`src/rtl/des_f_function.sv`:
```
// DES round function f(R,K): expansion, subkey mix, S-boxes S1..S8 and permutation P.
// One-cycle latency with a registered result and valid flag.
module des_f_function (
    input  logic        clk,
    input  logic        rst,
    input  logic        in_valid,
    input  logic [31:0] r_in,
    input  logic [47:0] subkey,
    output logic        out_valid,
    output logic [31:0] f_out
);

    localparam int unsigned R_W  = 32;
    localparam int unsigned X_W  = 48;
    localparam int unsigned N_SB = 8;

    // Each table holds 64 nibbles; entry row*16+col sits at the left, read MSB first.
    localparam logic [255:0] SBOX [N_SB] = '{
        256'hE4D12FB83A6C5907_0F74E2D1A6CB9538_41E8D62BFC973A50_FC8249175B3EA06D,
        256'hF18E6B34972DC05A_3D47F28EC01A69B5_0E7BA4D158C6932F_D8A13F42B67C05E9,
        256'hA09E63F51DC7B428_D709346A285ECBF1_D6498F30B12C5AE7_1AD069874FE3B52C,
        256'h7DE3069A1285BC4F_D8B56F03472C1AE9_A690CB7DF13E5284_3F06A1D8945BC72E,
        256'h2C417AB6853FD0E9_EB2C47D150FA3986_421BAD78F9C5630E_B8C71E2D6F09A453,
        256'hC1AF92680D34E75B_AF427C9561DE0B38_9EF528C3704A1DB6_432C95FABE17608D,
        256'h4B2EF08D3C975A61_D0B7491AE35C2F86_14BDC37EAF680592_6BD814A7950FE23C,
        256'hD2846FB1A93E50C7_1FD8A374C56B0E92_7B419CE206ADF358_21E74A8DFC90356B
    };

    function automatic logic [3:0] sbox_lookup(input logic [255:0] tab, input logic [5:0] b);
        logic [5:0] idx;
        logic [7:0] pos;
        idx = {b[5], b[0], b[4:1]};
        pos = 8'd252 - {idx, 2'b00};
        return tab[pos +: 4];
    endfunction

    logic [X_W-1:0] w_expand;
    logic [X_W-1:0] w_mix;
    logic [R_W-1:0] w_sbox;
    logic [R_W-1:0] w_f;
    logic           r_valid;
    logic [R_W-1:0] r_f;

    // Expansion E: DES bit n lives at index 32-n.
    assign w_expand = {r_in[0],     r_in[31:27],
                       r_in[28:23], r_in[24:19],
                       r_in[20:15], r_in[16:11],
                       r_in[12:7],  r_in[8:3],
                       r_in[4:0],   r_in[31]};

    assign w_mix = w_expand ^ subkey;

    always_comb begin
        w_sbox = '0;
        for (int j = 0; j < N_SB; j++) begin
            w_sbox[31-4*j -: 4] = sbox_lookup(SBOX[j], w_mix[47-6*j -: 6]);
        end
    end

    // Permutation P
    assign w_f = {w_sbox[16], w_sbox[25], w_sbox[12], w_sbox[11],
                  w_sbox[3],  w_sbox[20], w_sbox[4],  w_sbox[15],
                  w_sbox[31], w_sbox[17], w_sbox[9],  w_sbox[6],
                  w_sbox[27], w_sbox[14], w_sbox[1],  w_sbox[22],
                  w_sbox[30], w_sbox[24], w_sbox[8],  w_sbox[18],
                  w_sbox[0],  w_sbox[5],  w_sbox[29], w_sbox[23],
                  w_sbox[13], w_sbox[19], w_sbox[2],  w_sbox[26],
                  w_sbox[10], w_sbox[21], w_sbox[28], w_sbox[7]};

    always_ff @(posedge clk) begin
        if (rst) begin
            r_valid <= 1'b0;
            r_f     <= '0;
        end else begin
            r_valid <= in_valid;
            if (in_valid) begin
                r_f <= w_f;
            end
        end
    end

    assign out_valid = r_valid;
    assign f_out     = r_f;

endmodule

```
`config.mk`:
```
export PLATFORM = asap7
export DESIGN_NAME = des_f_function
export DESIGN_NICKNAME = d
export VERILOG_FILES = /design/src/rtl/des_f_function.sv
export SDC_FILE = /design/constraint.sdc
export NUM_CORES = 1
export LEC_CHECK = 0
export ABC_AREA = 1
export BUFFER_PORTS_ARGS = -buffer_cell BUFx2_ASAP7_75t_R
export CAP_MARGIN = 20
export CELL_PAD_IN_SITES_DETAIL_PLACEMENT = 0
export CELL_PAD_IN_SITES_GLOBAL_PLACEMENT = 1
export CORE_AREA = 1 1 16.2 16.4
export CORNER = WC
export DETAILED_ROUTE_END_ITERATION = 6
export DIE_AREA = 0 0 17.2 17.4
export PLACE_DENSITY = 0.77
export SYNTH_ARGS = -nofsm -noshare
export SYNTH_HDL_FRONTEND = slang
export SYNTH_SLANG_ARGS = --single-unit
```
`constraint.sdc`:
```
# times in ps, capacitances in fF
create_clock -name clk -period 350 [get_ports clk]
set_input_delay 52.5 -clock clk [delete_from_list [all_inputs] [get_ports clk]]
set_output_delay 52.5 -clock clk [all_outputs]
set_load 3 [all_outputs]
```
==> results of run 1 <==
-- cell type report --
class | count | share of cell area
multi-input combinational | 722 | 0.6481
timing repair buffer | 318 | 0.2100
sequential | 33 | 0.08015
inverter | 77 | 0.02878
tap | 112 | 0.02720
clock buffer | 7 | 0.005829
-- sequential cells by signal, indices dropped and copies added, names as in the netlist --
signal / cells
f_out: 32
out_valid: 1
-- metal layers --
layer,share of wire,vias to the layer above
M7,0,-
M6,0,0
M5,0.028,0
M4,0.058,60
M3,0.49,271
M2,0.42,4208
M1,-,3460
-- layout by cell type (no fill, tap or decap), types with 8 or more instances in the layout --
master,instances
AOI21x1,120
INVx1,72
NAND2x2,16
NOR2x1,63
DFFHQNx1,33
OR3x1,11
BUFx2,266
XOR2x2,49
NAND3x1,8
NAND2x1,148
AND2x2,26
OA21x2,48
BUFx6f,21
AND3x1,17
XNOR2x2,33
OAI21x1,62
AO21x1,98
BUFx3,31
-- final timing paths --
path / from / slack (ps) / cells past startpoint / end
worst max-delay path: subkey[38] / 46 / 10 / f_out[19]
worst min-delay path: in_valid / 47 / 3 / f_out[22]
worst max register to register: f_out[26] / 179 / 2 / f_out[26]
worst min register to register: f_out[14] / 97 / 3 / f_out[14]
-- cell families after synthesis --
group	count (synthesis)	share of synthesized area
AO/OA/AOI/OAI	341	0.3962
AND/OR/NAND/NOR	297	0.2997
XOR/XNOR	83	0.1442
adder cells (fa/ha/maj)	1	0.001420
buffers and inverters	98	0.05428
flip-flops	33	0.1042
-- metrics by stage --
step | util | worst slack, ps | power [mW]
floorplan | - | -4.078 | 0.4671
finish | 0.5233 | 45.84 | 0.6455
detailed placement | 0.5203 | -42.74 | 0.5942
CTS | 0.5233 | 46.53 | 0.6506
global route | 0.5233 | 38.26 | 0.6765
global placement | 0.5203 | -38.57 | 0.5934
-- power by group --
group	total, mW	leakage, nW	switching (mW)	internal, mW
Combinational	0.484	1160	0.254	0.229
Sequential	0.106	93.2	0.00443	0.101
Clock	0.0556	11.1	0.0292	0.0264
Total	0.646	1270	0.288	0.357
-- worst register-to-register path, delay by kind of cell, from the launching register on --
| kind | cells | stage delay [ps] |
|---|---|---|
| flops | 1 | 92 |
| compound gates | 2 | 62 |
==> impl_metrics.tcl, run 1 <==
set metrics [dict create \
    status "finished clean" \
    ant_nets 0 \
    netlist-cell-type-count 29 \
    firstDrtPassIters 3 \
    seqCellArea_um2 9.623 \
    worstPathRequired_ps 407 \
    viasPerCell 6.303 \
    die_x_um 17.20 \
    grt_pass1_wl_um 3446 \
    grt_max_degree 31 \
    synth_top_area_cell "AOI21x1" \
    crit_arrival_ps 361 \
    stdcell_count 1269 \
    clock.fmax_ghz 3.288 \
    synth.most_common_cell "NAND2x1" \
    area_delta_synth_final_pct 29.95 \
    timing.final.crit_share 0.8690 \
    ys.flop_type "DFFHQNx1" \
    cp-end-kind "flip-flop" \
    clk-insertion-delay-late_ps 78 \
    multi_input_area_um2 77.81 \
    cpMostUsedCell "NAND2x1" \
    cp_top_family "simple AND/OR/NAND/NOR gates" \
    place_area_um2 119.4 \
    clock_path_buffers 2 \
    post_drt_wl_per_cell_um 1.601 \
    path_buf_inv 1 \
    p_leak_nw 1268 \
    slew_violations 0 \
    antenna_cells 0 \
    critical_path_class "input pin to flip-flop" \
    htree_levels 2 \
    grt_remaining_overflow 0 \
    grt.busiest_layer "M2" \
    final-setup-viol-count 0 \
    wl_m3_um 1002 \
    row_count 56 \
    grt_use_total 0.08400 \
    drt-total-wl_um 2032 \
    cts.clk_slew.worst_paths_ps 31 \
    netlist_area_um2 92.39 \
    ys_seq_elements 33 \
    dp_cells 1262 \
    crit_slowest_cell "XNOR2x2" \
    vdd_drop_max_uv 1917 \
    period_minus_slack_ps 304.2 \
    cts_hold_buf 0 \
    fillers 1329 \
    rsz0062_at_grt "no" \
    syn_inst 853 \
    worstPathMaxFanout 4 \
    maxSlewHeadroom 0.3717 \
    cts_made_buffers 5 \
    setup_tns_ps 0 \
    synth-warning-count 1 \
    hold-worst-slack_ps 46.83 \
    yosysTopAreaCellShare 0.1515 \
    port_buffers 115 \
    cts.sinks 33 \
    use_m2 0.1965 \
    layout-drive-gt1-share 0.4434 \
    synthTopCellsByArea "AOI21x1 (15%), NAND2x1 (14%), DFFHQNx1 (10%), AO21x1 (9.3%), XOR2x2 (8.5%)" \
    grt_use_m3 0.1748 \
    m4_wirelength_um 117 \
    cts-root-buf "BUFx4" \
    hold_viol 0 \
    die_area_um2 299.3 \
    synth_area_per_cell_um2 0.1083 \
    cts_resized 0 \
    cp_cell_sequence "BUFx2 > XNOR2x2 > NAND2x1 > NAND2x2 > NAND2x1 > NAND2x1 > AO21x1 > AOI21x1 > NAND2x1 > AOI21x1" \
    start_kind "input pin" \
    synth_common_cells "NAND2x1 (148), AOI21x1 (120), AO21x1 (98), INVx1 (73), NOR2x1 (64)" \
    final_area_um2 120.1 \
    cts_setup_buffers 0 \
    drc 0 \
    power_density_mw_per_mm2 5376 \
    tightest_slew_ps 201.1 \
    maxCapViolCount 0 \
    io-pin-count 116 \
    nets 1240 \
    use_m4 0.01680 \
    drtIter0Drc 74 \
    drt-m2-wl_um 855 \
    core_um2 229.4 \
    place.detailed.hpwl_um 1772 \
    grt_pass1_vias 7678 \
    critical-path-max-stage-delay_ps 69 \
    gp_congestion 0.5328 \
    min_path_type "input pin to flip-flop" \
    vias 7999 \
    synthArstFlopShare 0 \
    die_h_um 17.40 \
    cts_tree "done" \
    start_util 0.4027 \
    yosysSeqAreaShare 0.1042 \
    syn-num-nets 936 \
    clock_skew_ps 0 \
]
Note: power is estimated with default switching activity, not from simulation.
==> run 2: changes to the inputs <==
--- a/config.mk
+++ b/config.mk
@@ -6,13 +6,12 @@
 export NUM_CORES = 1
 export LEC_CHECK = 0
-export ABC_AREA = 1
 export BUFFER_PORTS_ARGS = -buffer_cell BUFx2_ASAP7_75t_R
 export CAP_MARGIN = 20
 export CELL_PAD_IN_SITES_DETAIL_PLACEMENT = 0
 export CELL_PAD_IN_SITES_GLOBAL_PLACEMENT = 1
-export CORE_AREA = 1 1 16.2 16.4
+export CORE_AREA = 1 1 16.8 17
 export CORNER = WC
 export DETAILED_ROUTE_END_ITERATION = 6
-export DIE_AREA = 0 0 17.2 17.4
+export DIE_AREA = 0 0 17.8 18
 export PLACE_DENSITY = 0.77
 export SYNTH_ARGS = -nofsm -noshare
==> constraint.sdc (replaced) <==
# times in ps, capacitances in fF
create_clock -name clk -period 350 [get_ports clk]
set_input_delay 35 -clock clk [delete_from_list [all_inputs] [get_ports clk]]
set_output_delay 35 -clock clk [all_outputs]
set_load 3 [all_outputs]
==> run 2 against run 1 <==
Compared with the run above:
- clock-buffer cell count did not move
- global-route usage rose by 0.80 points
- first-iteration DRC count rose to 3.7 times the previous value
- highest routed layer unchanged
==> impl_metrics.tcl, run 2 <==
set metrics [dict create \
    status "finished clean" \
    vias 9533 \
    cts.sinks 33 \
    ant_nets 0 \
    critical-path-max-stage-delay_ps 66 \
    synth.most_common_cell "AO21x1" \
    rsz0062_at_grt "no" \
    cts.clk_slew.worst_paths_ps 31 \
    maxSlewHeadroom 0.5837 \
    cp_cell_sequence "BUFx2 > XOR2x2 > BUFx2 > OR4x1 > AND3x1 > AO21x1 > AO21x1 > AO32x1" \
    grt_pass1_wl_um 4070 \
    io-pin-count 116 \
    area_delta_synth_final_pct 22.30 \
    reg2reg_to "f_out[31]" \
    clock_skew_ps 0 \
    place_area_um2 125.2 \
    die_h_um 18 \
    power.switching_uw 262.7 \
    crit_arrival_ps 388 \
    grt_use_total 0.09196 \
    drc 0 \
    hold_viol 0 \
    largest_register_ffs 32 \
    p_leak_nw 1402 \
    post_drt_wl_per_cell_um 1.950 \
    firstDrtPassIters 6 \
    synth_top_area_cell "XNOR2x2" \
    yosysSeqAreaShare 0.09344 \
    worstPathMaxFanout 10 \
    grt_remaining_overflow 0 \
    synth_common_cells "AO21x1 (83), OA211x2 (68), BUFx2 (65), XNOR2x2 (65), OR3x1 (58)" \
    die_x_um 17.80 \
    vdd_drop_max_uv 2490 \
    final_cell_mix "BUFx2 (267), AO21x1 (83), OA211x2 (68)" \
    port_buffers 115 \
    antenna_cells 0 \
    ys_seq_elements 33 \
    clock.fmax_ghz 3.210 \
    critical_path_class "input pin to flip-flop" \
    layout_commonest_cell "BUFx2" \
    p_comb_frac 0.751 \
    core_um2 246.9 \
    die_area_um2 320.4 \
    startpoint "r_in[31]" \
    reg2regPathDepth 4 \
    cp-end-kind "flip-flop" \
    grt_max_degree 24 \
    p_sw_frac 0.3950 \
    drtIter0Drc 277 \
    cts_tree "done" \
    clkPwrFrac 0.085 \
    yosysTopAreaCellShare 0.1012 \
    place.detailed.hpwl_um 1978 \
    slew_violations 0 \
    cts_made_buffers 5 \
    final_area_um2 125.9 \
    cts_hold_buf 0 \
    worstPathRequired_ps 426 \
    synthTopCellsByArea "XNOR2x2 (10%), DFFHQNx1 (9.3%), OA211x2 (7.7%), AO21x1 (7.1%), XOR2x2 (6.7%)" \
    netlist-cell-type-count 40 \
    syn_inst 909 \
    cts_setup_buffers 0 \
    layout-drive-gt1-share 0.5557 \
    cts-root-buf "BUFx4" \
    gp_congestion 0.5846 \
    maxCapViolCount 0 \
    cts_resized 0 \
    intPower_uw 401.0 \
    period_minus_slack_ps 311.5 \
    final-setup-viol-count 0 \
    crit_path_end "f_out[9]" \
    hold-worst-slack_ps 15.74 \
    grt_pass1_vias 8737 \
    cp.depth 8 \
    path_buf_inv 2 \
    crit_slowest_cell "XOR2x2" \
    drt-total-wl_um 2482 \
    cp_top_family "compound AO/OA/AOI/OAI gates" \
    clock_path_buffers 2 \
    synth_area_per_cell_um2 0.1133 \
    clk-insertion-delay-late_ps 81 \
    netlist_area_um2 103.0 \
    timing.final.crit_share 0.8900 \
    start_kind "input pin" \
    min_path_type "input pin to flip-flop" \
    row_count 58 \
    p_seq_frac 0.164 \
    start_util 0.4170 \
    r2r-start "f_out[31]" \
    tightest_slew_ps 133.2 \
    r2r_slack_ps 106 \
    syn-num-nets 992 \
    nets 1240 \
    power_density_mw_per_mm2 5281 \
    ys.flop_type "DFFHQNx1" \
    htree_levels 2 \
    synth-warning-count 1 \
    synthArstFlopShare 0 \
    viasPerCell 7.489 \
]
## run 2: worst min path at each step
stage	startpoint	to	cells after the start
global placement	f_out[22]	f_out[22]	1
finish	in_valid	f_out[3]	3
detailed placement	f_out[22]	f_out[22]	1
CTS	in_valid	f_out[3]	3
floorplan	in_valid	f_out[28]	2
global route	in_valid	f_out[3]	3
## run 2: final cells by class
type	instances	area (um2)
inverters	43	1.881
fillers	1415	121.0
well taps	116	3.383
multi-input cells	745	84.32
clock buffers	7	0.6998
repair buffers	329	26.04
flip-flops and latches	33	9.623
## run 2: kinds of logic (layout without fill, tap and decap cells)
family | count (synthesis) | in the layout | share of synthesized area
adders and majority gates | 9 | 9 | 0.01147
buffers and inverters | 131 | 379 | 0.08835
DFF | 33 | 33 | 0.09344
and+or+nand+nor | 294 | 294 | 0.2614
AOI/OAI and AO/OA | 324 | 324 | 0.3602
xor gates and xnor gates | 118 | 118 | 0.1852
## run 2: metrics by stage
| stage | power [mW] | cells | TNS, ps | utilization | setup slack, ps |
|---|---|---|---|---|---|
| floorplan | 0.4986 | 909 | -94.41 | - | -21.17 |
| global placement | 0.6087 | 1266 | -970.3 | 0.5072 | -44.09 |
| detailed placement | 0.6101 | 1266 | -1005 | 0.5072 | -45.53 |
| CTS | 0.6654 | 1273 | 0 | 0.5100 | 43.42 |
| global route | 0.6928 | 1273 | 0 | 0.5100 | 38.10 |
| finish | 0.6651 | 1273 | 0 | 0.5100 | 38.50 |
## run 2: power by group through the flow
| stage | Clock, mW | Sequential [mW] | Combinational (mW) |
|---|---|---|---|
| finish | 0.0564 | 0.109 | 0.500 |
| global route | 0.0608 | 0.110 | 0.522 |
| CTS | 0.0573 | 0.109 | 0.499 |
| detailed placement | 0 | 0.112 | 0.498 |
| global placement | 0 | 0.112 | 0.496 |
| floorplan | 0 | 0.111 | 0.387 |
## run 2: metal layers
layer,up-vias,wire [um],global-route usage
M1,3845,-,-
M2,5146,1031,0.2273
M3,479,1210,0.1849
M4,63,193,0.01934
M5,0,46,0.01314
M6,0,0,0
M7,-,0,0
## run 2: tightest hold or removal path: stages
cell and delay, ps:
BUFx2 32, NOR2x1 21, AO32x1 30
==> run 3: changes to the inputs <==
Settings changed: PLACE_DENSITY 0.77 to unset, PLACE_DENSITY_LB_ADDON set to 0.1.
==> run 3 against run 2 <==
Compared with the run above:
- largest cell class unchanged
- fmax is 2.5% lower
- worst setup slack worse by 8.1 ps
- sequential cell count stayed put
- hold slack better by 2.2 ps
==> impl_metrics.tcl, run 3 (synthesis gave the netlist of run 2 again) <==
set metrics [dict create \
    status "finished clean" \
    grt_pass1_wl_um 4094 \
    p_seq_frac 0.164 \
    firstDrtPassIters 4 \
    crit_arrival_ps 395 \
    die_x_um 17.80 \
    htree_levels 2 \
    vias 9534 \
    power_uw 666.7 \
    clock.fmax_ghz 3.129 \
    worstPathRequired_ps 425 \
    nets 1250 \
    vdd_drop_max_uv 2331 \
    power_density_mw_per_mm2 5269 \
    die_h_um 18 \
    min_path_type "input pin to flip-flop" \
    clkPwrFrac 0.085 \
    post_drt_wl_per_cell_um 2.003 \
    drc 0 \
    area_delta_synth_final_pct 22.86 \
    place_ws_ps -50.65 \
    period_minus_slack_ps 319.6 \
    core_um2 246.9 \
    stdcell_count 1283 \
    rsz0062_at_grt "no" \
    cts_made_buffers 5 \
    final-setup-viol-count 0 \
    final_cell_mix "BUFx2 (285), AO21x1 (83), OA211x2 (68)" \
    die_area_um2 320.4 \
    p_comb_frac 0.750 \
    cts_resized 0 \
    grt_remaining_overflow 0 \
    cts-root-buf "BUFx4" \
    clock_path_buffers 2 \
    intPower_uw 400.5 \
    tightest_slew_ps 145.3 \
    place.detailed.hpwl_um 2025 \
    antenna_cells 0 \
    cts.clk_slew.worst_paths_ps 31 \
    grt_use_total 0.09382 \
    final_area_um2 126.5 \
    reg2regPathDepth 4 \
    cp-end-kind "flip-flop" \
    gp_congestion 0.5790 \
    viasPerCell 7.431 \
    maxSlewHeadroom 0.5460 \
    setup_tns_ps 0 \
    cts_hold_buf 0 \
    cts_setup_buffers 0 \
    start_util 0.4170 \
    power.switching_uw 264.7 \
    ant_nets 0 \
    drt-total-wl_um 2570 \
    hold_depth 3 \
    timing.final.crit_share 0.9132 \
    fillers 1449 \
    clock_skew_ps 0 \
    worstPathMaxFanout 11 \
    largest_register_ffs 32 \
    port_buffers 115 \
    layout_commonest_cell "BUFx2" \
    row_count 58 \
    dp_cells 1276 \
    clk-insertion-delay-late_ps 80 \
    slew_violations 0 \
    critical_path_class "input pin to flip-flop" \
    p_sw_frac 0.3971 \
    cts.sinks 33 \
    grt_pass1_vias 8614 \
    cts_tree "done" \
    maxCapViolCount 0 \
    layout-drive-gt1-share 0.5596 \
    place_area_um2 125.8 \
    io-pin-count 116 \
    p_leak_nw 1407 \
    setup_slack_ps 30.38 \
    drtIter0Drc 279 \
    post-route-util 0.5124 \
    hold-worst-slack_ps 17.96 \
    hold_viol 0 \
    start_kind "input pin" \
    grt_max_degree 27 \
]
## run 3: cell types whose count changed in the layout (fill, tap and decap cells not counted), sizes merged
cell / previous run / this run
BUF: 336 / 346
## run 3: critical path, stage by stage
cell	delay, ps
BUFx2	30
XOR2x2	79
BUFx2	52
NAND2x1	19
OA211x2	53
OA21x2	38
OR3x1	42
AO32x1	44
## run 3: metal layers
metal  global-route usage  routed length (um)  share of wire  vias up
M1                      -                   -              -     3863
M2                 0.2267                1078           0.42     5155
M3                 0.1949                1270           0.49      446
M4                0.01704                 159          0.062       70
M5                0.01390                  60          0.023        0
M6                      0                   0              0        0
M7                      0                   0              0        -
## run 3: final timing paths
path         startpoint  slack, ps   endpoint
min reg2reg   f_out[13]         98  f_out[13]
min            in_valid         18  f_out[28]
max          subkey[13]         30   f_out[3]
max reg2reg   f_out[31]        105  f_out[31]
## run 3: power groups by stage
stage,registers (mW),clock network [mW],logic (mW)
6_report,0.109,0.0570,0.500
5_1_grt,0.110,0.0618,0.523
4_1_cts,0.109,0.0594,0.500
3_5_place_dp,0.113,0,0.499
3_3_place_gp,0.113,0,0.500
2_1_floorplan,0.111,0,0.387
## run 3: area by class of cell
type	instances	area (um2)	share of cell area
inverter	43	1.881	0.01487
sequential	33	9.623	0.07605
timing repair buffer	339	26.62	0.2104
tap	116	3.383	0.02673
multi-input combinational	745	84.32	0.6664
clock buffer	7	0.6998	0.005531
